The PDK used here is ASAP7 with modified .lib files: the timing, capacitance and power values were changed, while the .lef, .gds and wire RC files are unchanged. All results below are for the modified .lib, and differ from what the original PDK gives.

==> config.mk <==
export PLATFORM = asap7
export DESIGN_NAME = pdm_ddr_tx_dual
export DESIGN_NICKNAME = d
export VERILOG_FILES = /design/src/rtl/pdm_ddr_tx_dual.sv
export SDC_FILE = /design/constraint.sdc
export NUM_CORES = 1
export LEC_CHECK = 0
export ABC_AREA = 1
export BUFFER_PORTS_ARGS = -buffer_cell BUFx3_ASAP7_75t_R
export CORE_ASPECT_RATIO = 1.5
export CORE_MARGIN = 1.2
export CORE_UTILIZATION = 36
export CORNER = TC
export CTS_CLUSTER_DIAMETER = 25
export CTS_CLUSTER_SIZE = 20
export DETAILED_ROUTE_END_ITERATION = 7
export MAX_ROUTING_LAYER = M5
export RECOVER_POWER = 50
export SLEW_MARGIN = 40
export SYNTH_ARGS = -nofsm -noshare
export SYNTH_HDL_FRONTEND = slang
export SYNTH_SLANG_ARGS = --single-unit
export TC_NLDM_LIB_FILES = /design/modified/asap7sc7p5t_AO_RVT_TT_nldm_211120.lib /design/modified/asap7sc7p5t_INVBUF_RVT_TT_nldm_220122.lib /design/modified/asap7sc7p5t_OA_RVT_TT_nldm_211120.lib /design/modified/asap7sc7p5t_SIMPLE_RVT_TT_nldm_211120.lib /design/modified/asap7sc7p5t_SEQ_RVT_TT_nldm_220123.lib
==> constraint.sdc <==
# times in ps, capacitances in fF
create_clock -name clk -period 530 [get_ports clk]
set_clock_uncertainty 15 [all_clocks]
set_input_delay 79.5 -clock clk [delete_from_list [all_inputs] [get_ports clk]]
set_output_delay 79.5 -clock clk [all_outputs]
set_load 2 [all_outputs]
==> src/rtl/pdm_ddr_tx_dual.sv <==
// Dual-channel PDM transmitter: two first-order sigma-delta modulators sharing one DDR data line.
// Define PDM_TX_UNDERRUN_MUTE_EN to load mid-scale on underrun instead of repeating the last pair.

module pdm_sd_chan #(
    parameter int PCM_W = 16
) (
    input  logic             clk,
    input  logic             rst,
    input  logic             step,
    input  logic [PCM_W-1:0] sample,
    output logic             dbit
);
    logic [PCM_W-1:0] acc;
    logic [PCM_W-1:0] u;
    logic [PCM_W:0]   sum;

    // offset-binary view of the signed sample
    assign u    = {~sample[PCM_W-1], sample[PCM_W-2:0]};
    assign sum  = {1'b0, acc} + {1'b0, u};
    assign dbit = sum[PCM_W];

    always_ff @(posedge clk or posedge rst) begin
        if (rst)
            acc <= '0;
        else if (step)
            acc <= sum[PCM_W-1:0];
    end
endmodule

module pdm_ddr_tx_dual #(
    parameter int CLK_DIV = 2,
    parameter int PCM_W   = 16,
    parameter int OSR     = 64
) (
    input  logic             clk,
    input  logic             rst,
    input  logic             en,
    input  logic [PCM_W-1:0] pcm_in_0,
    input  logic [PCM_W-1:0] pcm_in_1,
    input  logic             pcm_valid,
    output logic             pcm_ready,
    output logic             pdm_clk,
    output logic             ddr_data,
    output logic             underrun
);
    localparam int NUM_CH = 2;
    localparam int DW = (CLK_DIV > 2) ? $clog2(CLK_DIV) : 1;
    localparam int FW = $clog2(OSR);
    localparam logic [DW-1:0] DIV_LAST   = DW'(CLK_DIV - 1);
    localparam logic [DW-1:0] DIV_MID    = DW'(CLK_DIV / 2 - 1);
    localparam logic [FW-1:0] FRAME_LAST = FW'(OSR - 1);

    logic [DW-1:0] div_cnt;
    logic [FW-1:0] frame_cnt;
    logic [NUM_CH-1:0][PCM_W-1:0] act;
    logic [NUM_CH-1:0][PCM_W-1:0] hold;
    logic hold_full;

    logic tick_last, rise, frame_start, mid, accept, load;
    logic [NUM_CH-1:0] step;
    logic [NUM_CH-1:0] dbit;

    assign tick_last   = en && (div_cnt == DIV_LAST);
    assign rise        = tick_last && !pdm_clk;
    assign frame_start = rise && (frame_cnt == '0);
    assign mid         = en && (div_cnt == DIV_MID);
    // ch0 steps mid-low so its bit straddles the rising edge; ch1 mid-high
    assign step[0]     = mid && !pdm_clk;
    assign step[1]     = mid && pdm_clk;
    // accept and load are exclusive: load needs a full buffer, accept an empty one
    assign accept      = pcm_valid && !hold_full;
    assign load        = frame_start && hold_full;
    assign pcm_ready   = !hold_full;

    for (genvar g = 0; g < NUM_CH; g++) begin : g_chan
        pdm_sd_chan #(.PCM_W(PCM_W)) u_chan (
            .clk    (clk),
            .rst    (rst),
            .step   (step[g]),
            .sample (act[g]),
            .dbit   (dbit[g])
        );
    end

    always_ff @(posedge clk or posedge rst) begin
        if (rst) begin
            div_cnt   <= '0;
            frame_cnt <= '0;
            pdm_clk   <= 1'b0;
            ddr_data  <= 1'b0;
        end else if (!en) begin
            div_cnt   <= '0;
            frame_cnt <= '0;
            pdm_clk   <= 1'b0;
            ddr_data  <= 1'b0;
        end else begin
            div_cnt <= tick_last ? '0 : div_cnt + 1'b1;
            if (tick_last)
                pdm_clk <= !pdm_clk;
            if (rise)
                frame_cnt <= (frame_cnt == FRAME_LAST) ? '0 : frame_cnt + 1'b1;
            if (mid)
                ddr_data <= pdm_clk ? dbit[1] : dbit[0];
        end
    end

    always_ff @(posedge clk or posedge rst) begin
        if (rst) begin
            hold      <= '0;
            hold_full <= 1'b0;
            act       <= '0;
            underrun  <= 1'b0;
        end else begin
            underrun <= frame_start && !hold_full;
            if (accept) begin
                hold[0]   <= pcm_in_0;
                hold[1]   <= pcm_in_1;
                hold_full <= 1'b1;
            end else if (load) begin
                hold_full <= 1'b0;
            end
            if (load)
                act <= hold;
`ifdef PDM_TX_UNDERRUN_MUTE_EN
            else if (frame_start)
                act <= '0;
`endif
        end
    end
endmodule

==> asap7_excerpts/config.mk <==
# From asap7/config.mk (excerpt)
# The design's config.mk overrides what is set with ?=.
export DONT_USE_CELLS          = *x1p*_ASAP7* *xp*_ASAP7*
export DONT_USE_CELLS          += SDF* ICG*
export PLACE_DENSITY ?= 0.60
export MIN_ROUTING_LAYER       ?= M2
export MIN_CLK_ROUTING_LAYER   ?= M4
export MAX_ROUTING_LAYER       ?= M7
==> asap7_excerpts/tech.lef <==
# From asap7/lef/asap7_tech_1x_201209.lef (excerpt)
LAYER M2
  TYPE ROUTING ;
  DIRECTION HORIZONTAL ;
  WIDTH 0.018 ;
  PITCH 0.045 0.036 ;
END M2
LAYER M3
  TYPE ROUTING ;
  DIRECTION VERTICAL ;
  PITCH 0.036 ;
  WIDTH 0.018 ;
END M3
LAYER M4
  TYPE ROUTING ;
  DIRECTION HORIZONTAL ;
  PITCH 0.048 ;
  WIDTH 0.024 ;
END M4
LAYER M5
  TYPE ROUTING ;
  DIRECTION VERTICAL ;
  PITCH 0.048 ;
  WIDTH 0.024 ;
END M5
LAYER M6
  TYPE ROUTING ;
  DIRECTION HORIZONTAL ;
  PITCH 0.064 ;
  WIDTH 0.032 ;
END M6
LAYER M7
  TYPE ROUTING ;
  DIRECTION VERTICAL ;
  PITCH 0.064 ;
  WIDTH 0.032 ;
  TYPE ROUTING ;
  DIRECTION VERTICAL ;
END M7
# From asap7/lef/asap7sc7p5t_28_R_1x_220121a.lef (excerpt)
SITE asap7sc7p5t
  CLASS CORE ;
  SIZE 0.054 BY 0.270 ;
END asap7sc7p5t
==> asap7_excerpts/setRC.tcl <==
# From asap7/setRC.tcl (excerpt)
# kohm/um and fF/um, for estimates until the routed wires are extracted.
set_layer_rc -layer M2 -resistance 4.62311E-02 -capacitance 1.84542E-01
set_layer_rc -layer M3 -resistance 3.63251E-02 -capacitance 1.53955E-01
set_layer_rc -layer M4 -resistance 2.03083E-02 -capacitance 1.89434E-01
set_layer_rc -layer M5 -resistance 1.93005E-02 -capacitance 1.71593E-01
set_layer_rc -layer M6 -resistance 1.18619E-02 -capacitance 1.76146E-01
set_layer_rc -layer M7 -resistance 1.25311E-02 -capacitance 1.47030E-01
set_wire_rc -signal -resistance 3.23151E-02 -capacitance 1.73323E-01
set_wire_rc -clock -resistance 5.13971E-02 -capacitance 1.44549E-01
==> asap7_excerpts/modified/cells.lib <==
/* Modified .lib (not the original ASAP7 values) */
/* Excerpt of the modified library that the flow read. Cells: for some kinds of gate, the type with
   the most instances after synthesis. It also covers part of the worst setup path after synthesis.
   Some of that path's arcs have their delay table, with only the index points near the path's slews
   and loads. The other tables are samples, cut to their first index points. All files have the
   units and conditions of the first. Other cells, attributes and tables are omitted. */
/* /design/modified/asap7sc7p5t_AO_RVT_TT_nldm_211120.lib (modified) */
library (asap7sc7p5t_AO_RVT_TT_nldm_211120) {
  delay_model : table_lookup;
  capacitive_load_unit (1,ff);
  leakage_power_unit : "1pW";
  time_unit : "1ps";
  voltage_unit : "1V";
  nom_voltage : 0.7;
  lu_table_template (delay_template_7x7_x1) {
    variable_1 : input_net_transition;
    variable_2 : total_output_net_capacitance;
  }
  power_lut_template (power_template_7x7_x1) {
    variable_1 : input_transition_time;
    variable_2 : total_output_net_capacitance;
  }
  cell (AO21x1_ASAP7_75t_R) {
    area : 0.08748;
    leakage_power () {
      value : 80.0798;
    }
    pin (Y) {
      direction : output;
      function : "(A1 * A2) + (B)";
      max_capacitance : 46.08;
      timing () {
        related_pin : "A1";
        timing_sense : positive_unate;
        timing_type : combinational;
        cell_rise (delay_template_7x7_x1) {
          index_1 ("5, 10");
          index_2 ("0.72, 1.44, 2.88");
          values ( \
            "28.7767, 34.4249, 44.6881", \
            "30.6889, 36.3343, 46.5881" \
          );
        }
      }
      internal_power () {
        related_pin : "B";
        when : "(!A1 * !A2)";
        rise_power (power_template_7x7_x1) {
          index_1 ("5, 10");
          index_2 ("0.72, 1.44, 2.88");
          values ( \
            "0.0646861, 0.0672806, 0.0694048", \
            "0.0620237, 0.0644717, 0.0666739" \
          );
        }
      }
    }
    pin (A1) {
      direction : input;
      capacitance : 0.633868;
    }
    pin (A2) {
      direction : input;
      capacitance : 0.649823;
    }
    pin (B) {
      direction : input;
      capacitance : 0.65064;
    }
  }
}
/* /design/modified/asap7sc7p5t_INVBUF_RVT_TT_nldm_220122.lib (modified) */
library (asap7sc7p5t_INVBUF_RVT_TT_nldm_211120) {
  lu_table_template (delay_template_7x7_x1) {
    variable_1 : input_net_transition;
    variable_2 : total_output_net_capacitance;
  }
  cell (BUFx12f_ASAP7_75t_R) {
    area : 0.26244;
    pin (Y) {
      direction : output;
      function : "A";
      max_capacitance : 368.64;
      timing () {
        related_pin : "A";
        timing_sense : positive_unate;
        timing_type : combinational;
        cell_fall (delay_template_7x7_x1) {
          index_1 ("20, 40, 80");
          index_2 ("5.76, 11.52");
          values ( \
            "35.0284, 38.8487", \
            "44.6939, 48.6403", \
            "57.9281, 62.1968" \
          );
        }
      }
    }
    pin (A) {
      direction : input;
      capacitance : 1.96802;
    }
  }
  cell (BUFx2_ASAP7_75t_R) {
    area : 0.0729;
    leakage_power () {
      value : 121.419;
    }
    pin (Y) {
      direction : output;
      function : "A";
      max_capacitance : 92.16;
    }
    pin (A) {
      direction : input;
      capacitance : 0.448794;
    }
  }
  cell (INVx1_ASAP7_75t_R) {
    area : 0.04374;
    leakage_power () {
      value : 39.9039;
    }
    pin (Y) {
      direction : output;
      function : "!A";
      max_capacitance : 46.08;
    }
    pin (A) {
      direction : input;
      capacitance : 0.588932;
    }
  }
  cell (INVx2_ASAP7_75t_R) {
    area : 0.05832;
    pin (Y) {
      direction : output;
      function : "!A";
      max_capacitance : 92.16;
      timing () {
        related_pin : "A";
        timing_sense : negative_unate;
        timing_type : combinational;
        cell_fall (delay_template_7x7_x1) {
          index_1 ("20, 40, 80");
          index_2 ("1.44, 2.88, 5.76");
          values ( \
            "13.5291, 18.2981, 25.5304", \
            "17.7657, 24.3573, 34.1664", \
            "23.1796, 32.2976, 46.0231" \
          );
        }
      }
    }
    pin (A) {
      direction : input;
      capacitance : 1.13317;
    }
  }
}
/* /design/modified/asap7sc7p5t_OA_RVT_TT_nldm_211120.lib (modified) */
library (asap7sc7p5t_OA_RVT_TT_nldm_211120) {
  lu_table_template (delay_template_7x7_x1) {
    variable_1 : input_net_transition;
    variable_2 : total_output_net_capacitance;
  }
  cell (OAI21x1_ASAP7_75t_R) {
    area : 0.11664;
    leakage_power () {
      value : 151.292;
    }
    pin (Y) {
      direction : output;
      function : "(!A1 * !A2) + (!B)";
      max_capacitance : 46.08;
      timing () {
        related_pin : "A1";
        timing_sense : negative_unate;
        timing_type : combinational;
        cell_rise (delay_template_7x7_x1) {
          index_1 ("5, 10");
          index_2 ("0.72, 1.44, 2.88");
          values ( \
            "10.0217, 12.786, 18.2721", \
            "11.4931, 14.2852, 19.8059" \
          );
        }
      }
    }
    pin (A1) {
      direction : input;
      capacitance : 1.25701;
    }
    pin (A2) {
      direction : input;
      capacitance : 1.07632;
    }
    pin (B) {
      direction : input;
      capacitance : 1.41328;
    }
  }
}
/* /design/modified/asap7sc7p5t_SIMPLE_RVT_TT_nldm_211120.lib (modified) */
library (asap7sc7p5t_SIMPLE_RVT_TT_nldm_211120) {
  lu_table_template (delay_template_7x7_x1) {
    variable_1 : input_net_transition;
    variable_2 : total_output_net_capacitance;
  }
  power_lut_template (power_template_7x7_x1) {
    variable_1 : input_transition_time;
    variable_2 : total_output_net_capacitance;
  }
  cell (AND2x4_ASAP7_75t_R) {
    area : 0.1458;
    pin (Y) {
      direction : output;
      function : "(A * B)";
      max_capacitance : 184.32;
      timing () {
        related_pin : "B";
        timing_sense : positive_unate;
        timing_type : combinational;
        cell_fall (delay_template_7x7_x1) {
          index_1 ("20, 40");
          index_2 ("2.88, 5.76");
          values ( \
            "36.0855, 40.7655", \
            "45.7634, 50.5403" \
          );
        }
      }
    }
    pin (A) {
      direction : input;
      capacitance : 1.06373;
    }
    pin (B) {
      direction : input;
      capacitance : 1.02587;
    }
  }
  cell (AND3x1_ASAP7_75t_R) {
    area : 0.08748;
    leakage_power () {
      value : 82.6232;
    }
    pin (Y) {
      direction : output;
      function : "(A * B * C)";
      max_capacitance : 46.08;
    }
    pin (A) {
      direction : input;
      capacitance : 0.613345;
    }
    pin (B) {
      direction : input;
      capacitance : 0.575136;
    }
    pin (C) {
      direction : input;
      capacitance : 0.574382;
    }
  }
  cell (MAJx2_ASAP7_75t_R) {
    area : 0.13122;
    leakage_power () {
      value : 104.22;
    }
    pin (Y) {
      direction : output;
      function : "(A * B) + (A * C) + (B * C)";
      max_capacitance : 92.16;
      timing () {
        related_pin : "A";
        timing_sense : positive_unate;
        timing_type : combinational;
        cell_rise (delay_template_7x7_x1) {
          index_1 ("5, 10, 20");
          index_2 ("1.44, 2.88, 5.76");
          values ( \
            "23.9872, 28.2436, 35.4707", \
            "25.62, 29.868, 37.0947", \
            "29.2005, 33.4319, 40.6578" \
          );
        }
      }
    }
    pin (A) {
      direction : input;
      capacitance : 0.537856;
    }
    pin (B) {
      direction : input;
      capacitance : 1.01494;
    }
    pin (C) {
      direction : input;
      capacitance : 0.863109;
    }
  }
  cell (NAND2x1_ASAP7_75t_R) {
    area : 0.08748;
    leakage_power () {
      value : 91.2355;
    }
    pin (Y) {
      direction : output;
      function : "(!A) + (!B)";
      max_capacitance : 46.08;
    }
    pin (A) {
      direction : input;
      capacitance : 0.762441;
    }
    pin (B) {
      direction : input;
      capacitance : 0.762555;
    }
  }
  cell (NAND2x2_ASAP7_75t_R) {
    area : 0.1458;
    pin (Y) {
      direction : output;
      function : "(!A) + (!B)";
      max_capacitance : 92.16;
      timing () {
        related_pin : "B";
        timing_sense : negative_unate;
        timing_type : combinational;
        cell_fall (delay_template_7x7_x1) {
          index_1 ("10, 20, 40, 80");
          index_2 ("5.76, 11.52");
          values ( \
            "24.3723, 38.1143", \
            "29.6828, 43.2938", \
            "38.7411, 54.66", \
            "50.0171, 71.916" \
          );
        }
      }
    }
    pin (A) {
      direction : input;
      capacitance : 1.47998;
    }
    pin (B) {
      direction : input;
      capacitance : 1.57043;
    }
  }
  cell (NOR2x1_ASAP7_75t_R) {
    area : 0.08748;
    leakage_power () {
      value : 54.9821;
    }
    pin (Y) {
      direction : output;
      function : "(!A * !B)";
      max_capacitance : 46.08;
      timing () {
        related_pin : "A";
        timing_sense : negative_unate;
        timing_type : combinational;
        cell_rise (delay_template_7x7_x1) {
          index_1 ("10, 20");
          index_2 ("1.44, 2.88");
          values ( \
            "12.535, 17.6512", \
            "15.0269, 20.1705" \
          );
        }
      }
      internal_power () {
        related_pin : "B";
        rise_power (power_template_7x7_x1) {
          index_1 ("5, 10, 20");
          index_2 ("0.72, 1.44");
          values ( \
            "0.164218, 0.167437", \
            "0.159012, 0.163964", \
            "0.155437, 0.158076" \
          );
        }
      }
    }
    pin (A) {
      direction : input;
      capacitance : 0.881197;
    }
    pin (B) {
      direction : input;
      capacitance : 0.895118;
    }
  }
  cell (OR2x2_ASAP7_75t_R) {
    area : 0.08748;
    leakage_power () {
      value : 163.703;
    }
    pin (Y) {
      direction : output;
      function : "(A) + (B)";
      max_capacitance : 92.16;
      timing () {
        related_pin : "A";
        timing_sense : positive_unate;
        timing_type : combinational;
        cell_rise (delay_template_7x7_x1) {
          index_1 ("5, 10, 20");
          index_2 ("1.44, 2.88");
          values ( \
            "28.409, 33.5891", \
            "31.1177, 36.3224", \
            "36.2882, 41.4256" \
          );
        }
      }
    }
    pin (A) {
      direction : input;
      capacitance : 0.516851;
    }
    pin (B) {
      direction : input;
      capacitance : 0.531179;
    }
  }
  cell (TIEHIx1_ASAP7_75t_R) {
    area : 0.04374;
    leakage_power () {
      value : 0.719003;
    }
    pin (H) {
      direction : output;
      function : "1";
    }
  }
  cell (XOR2x2_ASAP7_75t_R) {
    area : 0.16038;
    leakage_power () {
      value : 138.791;
    }
    pin (Y) {
      direction : output;
      function : "(A * !B) + (!A * B)";
      max_capacitance : 92.16;
      timing () {
        related_pin : "A";
        timing_sense : positive_unate;
        timing_type : combinational;
        when : "!B";
        cell_rise (delay_template_7x7_x1) {
          index_1 ("5, 10");
          index_2 ("1.44, 2.88, 5.76");
          values ( \
            "25.981, 30.3872, 37.9388", \
            "27.3415, 31.7448, 39.2963" \
          );
        }
      }
    }
    pin (A) {
      direction : input;
      capacitance : 0.801128;
    }
    pin (B) {
      direction : input;
      capacitance : 0.845667;
    }
  }
}
/* /design/modified/asap7sc7p5t_SEQ_RVT_TT_nldm_220123.lib (modified) */
library (asap7sc7p5t_SEQ_RVT_TT_nldm_220123) {
  lu_table_template (delay_template_7x7) {
    variable_1 : input_net_transition;
    variable_2 : total_output_net_capacitance;
  }
  power_lut_template (passive_power_template_7x1) {
    variable_1 : input_transition_time;
  }
  cell (DFFASRHQNx1_ASAP7_75t_R) {
    area : 0.37908;
    leakage_power () {
      value : 288.555;
    }
    pin (QN) {
      direction : output;
      function : "IQN";
      max_capacitance : 46.08;
      timing () {
        related_pin : "CLK";
        timing_sense : non_unate;
        timing_type : rising_edge;
        cell_rise (delay_template_7x7) {
          index_1 ("5, 10");
          index_2 ("1.44, 2.88, 5.76");
          values ( \
            "55.3431, 63.7016, 77.5265", \
            "57.0317, 65.3958, 79.2216" \
          );
        }
      }
    }
    pin (CLK) {
      direction : input;
      capacitance : 0.36569;
      internal_power () {
        when : "(!D * !RESETN * !SETN * !QN)";
        rise_power (passive_power_template_7x1) {
          index_1 ("5, 10");
          values ( \
            "0.224292, 0.221851" \
          );
        }
      }
    }
    pin (D) {
      direction : input;
      capacitance : 0.443726;
    }
    pin (RESETN) {
      direction : input;
      capacitance : 0.584434;
    }
    pin (SETN) {
      direction : input;
      capacitance : 0.852766;
    }
    ff (IQN,IQNN) {
      clear : "!SETN";
      clocked_on : "CLK";
      next_state : "!D";
      preset : "!RESETN";
    }
  }
}
(results with the modified .lib)
# The excerpt's cells in the synthesized netlist
[synth_cells_by_type]
columns = ["cell", "count", "area_um2"]
rows = [
  ["NOR2x1", 179, 15.659],
  ["DFFASRHQNx1", 107, 40.562],
  ["INVx1", 70, 3.062],
  ["AO21x1", 61, 5.336],
  ["OAI21x1", 39, 4.549],
  ["AND3x1", 35, 3.062],
  ["XOR2x2", 32, 5.132],
  ["NAND2x1", 29, 2.537],
  ["AND2x4", 19, 2.770],
  ["BUFx2", 14, 1.021],
  ["OR2x2", 6, 0.525],
  ["INVx2", 6, 0.350],
  ["MAJx2", 5, 0.656],
  ["BUFx12f", 2, 0.525],
  ["NAND2x2", 1, 0.146],
  ["TIEHIx1", 1, 0.044],
  ["types not in the excerpt (16)", 123, 15.805],
  ["all cells", 729, 101.739],
]

# Cell delays on the worst setup path before layout
# Ideal clock, no wire load.
[synth_path_start]
path_kind = "reg2reg"
launch_clk_at_ps = 0.0
[synth_path_arcs]
columns = ["cell", "pins", "edge_in_out", "input_slew_ps", "fanout", "load_fF", "cell_delay_ps", "t_out_ps"]
rows = [
  ["DFFASRHQNx1", "CLK->QN", "rise->rise", 0.0, 4, 3.46, 64.8, 64.8],
  ["INVx2", "A->Y", "rise->fall", 43.3, 1, 0.88, 15.6, 80.4],
  ["NOR2x1", "A->Y", "fall->rise", 17.0, 3, 1.77, 15.5, 95.8],
  ["AND3x1", "A->Y", "rise->rise", 20.4, 1, 1.03, 42.5, 138.4],
  ["AND3x4", "A->Y", "rise->rise", 24.5, 6, 4.14, 50.1, 188.5],
  ["NAND2x2", "B->Y", "rise->fall", 26.7, 9, 8.35, 39.2, 227.7],
  ["BUFx12f", "A->Y", "fall->fall", 60.9, 10, 10.26, 54.8, 282.5],
  ["AND2x4", "B->Y", "fall->fall", 21.6, 1, 1.80, 35.1, 317.6],
  ["NOR2x2", "B->Y", "fall->rise", 13.9, 1, 0.44, 7.8, 325.4],
]
[synth_capture]
arrival_ps = 325.4
required_ps = 496.6
slack_ps = 171.2

(results with the modified .lib)
==> out/results.ini <==
[critical_path]
crit_arrival_ps = 510
path_class = flop to flop
crit_slowest_cell = BUFx6f
reg2regPathDepth = 7
crit_fanout = 15
slowest_delay_ps = 72
r2r_start = div_cnt
cp_data_required_time_ps = 614
rr_endpoint = act[6]
reg2reg_slack_ps = 103
crit_chain = INVx1 > AND3x1 > AND3x4 > NAND2x2 > BUFx6f > AND2x4 > NOR2x2
endpoint_kind = flop
crit_path_start_kind = flop

[place]
place_area_sq_um = 113
io_buffer_count = 39
hpwl_mm = 1.40
place_ws_ps = 115
numPlacedInstances = 1013
finalWeightedCongestion = 0.608

[routing]
drt-m2-wl_microns = 701
wl_m3_microns = 962
num_vias = 6287
dr_wl_m4_microns = 60
drt_pass1_iterations = 4
vias_per_cell = 5.89
first_iter_violations = 104
ant_nets = 0
routed_wirelength_mm = 1.76
routedWlPerCell_microns = 1.65
drc = 0

[yosys]
ys_async_sr_fraction = 1.00
synth-main-ff-cell = DFFASRHQNx1
syn_inst = 729
synth_seq_cells = 107
synth_area_per_cell_sq_um = 0.140
ys_seq_area_frac = 0.399
netlist_area_sq_um = 102
yosysUniqueCellTypes = 32
yosysWarnings = 1

[final_layout]
layout.cells.most_common = NOR2x1
final_cell_mix = NOR2x1, DFFASRHQNx1, TIEHIx1
diodes = 0
layout-drive-gt1-share = 0.272
final_cells = 1068
nNetsFinal = 951
area_delta_synth_final_pct = 15.9
design_area_sq_um = 118

[timing]
finalCritPeriodShare = 0.805
rsz0062_at_grt = false
worstMarginPinSlew_ps = 260
hold_viol = 0
max_slew_margin = 0.189
post-route-min-period_ps = 427
finalSetupViolations = 0
fin_ws_ps = 103
fmax_ghz = 2.34
tns_ps = 0
final_max_slew_viol_count = 0

[worst_hold_path]
worstHoldPathType = input pin to flop
whs_path_depth = 3
hold_end = hold[10]
hp-start = pcm_in_0[10]

[clocking]
cts_tree = done
cts_max_path_buffers = 2
cts_root_buffer = BUFx4
cts_max_level = 3
clk_latency_ps = 115
clk_pin_slew_ps = 44
cts_made_buffers = 9
clock_sinks = 107

[die]
initial_core_util = 0.368
dieArea_sq_um = 371
row_count = 75
io_pins = 40
core_region_area_sq_um = 277
fp.dieW_microns = 16.1
die_h_microns = 23.0

[run_status]
outcome = completed

[job]
cap_viol_max_count = 0

[global_routing]
grt.overflow.total = 0
track_usage = 0.0790
grt_max_degree = 46
grt_pass1_wl_mm = 2.92
grt_pass1_vias = 6111

[power_and_ir_drop]
finalPower_mw = 1.51
ir_drop_mv = 2.73
power.density_nw_per_um2 = 12800
leakagePower_nw = 62.7

[logic make-up (layout without fill, tap and decap cells)]
kind of cell / after synthesis / in the layout / share of synthesized area
AOI/OAI and AO/OA: 150 / 150 / 0.150
and+or+nand+nor: 324 / 324 / 0.318
buffers and inverters: 97 / 180 / 0.0547
xor gates and xnor gates: 43 / 43 / 0.0678
DFF: 107 / 107 / 0.399
adders and majority gates: 7 / 7 / 0.0105
other: 1 / 107 / 0.000430
[critical path, delay by kind of cell, from the launching register on]
family	cells	cell delay, ps
simple gates	5	209
buf+inv	2	116
flops	1	66
[timing repair]
item,in CTS,in global routing
setup endpoints to repair,0,0
hold buffers,36,1
hold endpoints to repair,77,4
setup buffers,0,0
gates resized for setup,0,0
[through the flow]
| step | hold slack (ps) | util |
|---|---|---|
| 6_report | 13.5 | 0.426 |
| 5_1_grt | 1.76 | 0.426 |
| 4_1_cts | 7.02 | 0.426 |
| 3_5_place_dp | 50.0 | 0.409 |
| 3_3_place_gp | 49.7 | 0.409 |
| 2_1_floorplan | 47.3 | - |
[area by class of cell]
cell class,instances,area (sq um)
clock buffer,14,1.88
clock inverter,2,0.204
fill,1371,159
inverter,78,3.57
multi-input combinational,524,55.6
sequential,107,40.6
tap,150,4.37
tie,107,4.68
timing repair buffer,86,7.09
[how the worst max path moves through the flow]
stage / cells past startpoint / endpoint / from
after global routing: 7 / act[6] / div_cnt
after CTS: 8 / act[6] / frame_cnt[0]
after global placement: 7 / g_chan[1].u_chan.acc[2] / en
after floorplan: 1 / act[0] / rst
after detailed placement: 7 / g_chan[1].u_chan.acc[2] / en
final: 7 / act[6] / div_cnt
[per-layer routing]
metal / global-route usage / up-vias / share of wire
M2: 0.128 / 3570 / 0.40
M7: - / - / 0
M4: 0.0129 / 22 / 0.034
M6: - / 0 / 0
M1: - / 2567 / -
M3: 0.134 / 128 / 0.55
M5: 0.0185 / 0 / 0.022
[flip-flops by register name, indices dropped and copies added, names as in the netlist]
signal,cells
act,32
g_chan.u_chan.acc,32
hold,32
frame_cnt,6
ddr_data,1
div_cnt,1
hold_full,1
pdm_clk,1
underrun,1
[cell usage after synthesis (14+ instances only)]
master	instances	area (sq um)
AND2x4	19	2.77
AOI21x1	14	1.63
BUFx2	14	1.02
OA21x2	32	3.27
NAND2x1	29	2.54
NOR3x1	18	2.89
XOR2x2	32	5.13
OAI21x1	39	4.55
AND3x1	35	3.06
DFFASRHQNx1	107	40.6
NOR2x2	22	3.21
AO21x1	61	5.34
INVx1	70	3.06
NOR2x1	179	15.7
[where the power goes]
| part | total [mW] | switching, mW | internal [mW] |
|---|---|---|---|
| Combinational | 0.944 | 0.562 | 0.382 |
| Sequential | 0.435 | 0.114 | 0.321 |
| Clock | 0.126 | 0.0684 | 0.0578 |
| Total | 1.50 | 0.744 | 0.761 |
No activity file was read; power rests on OpenSTA's default activity.
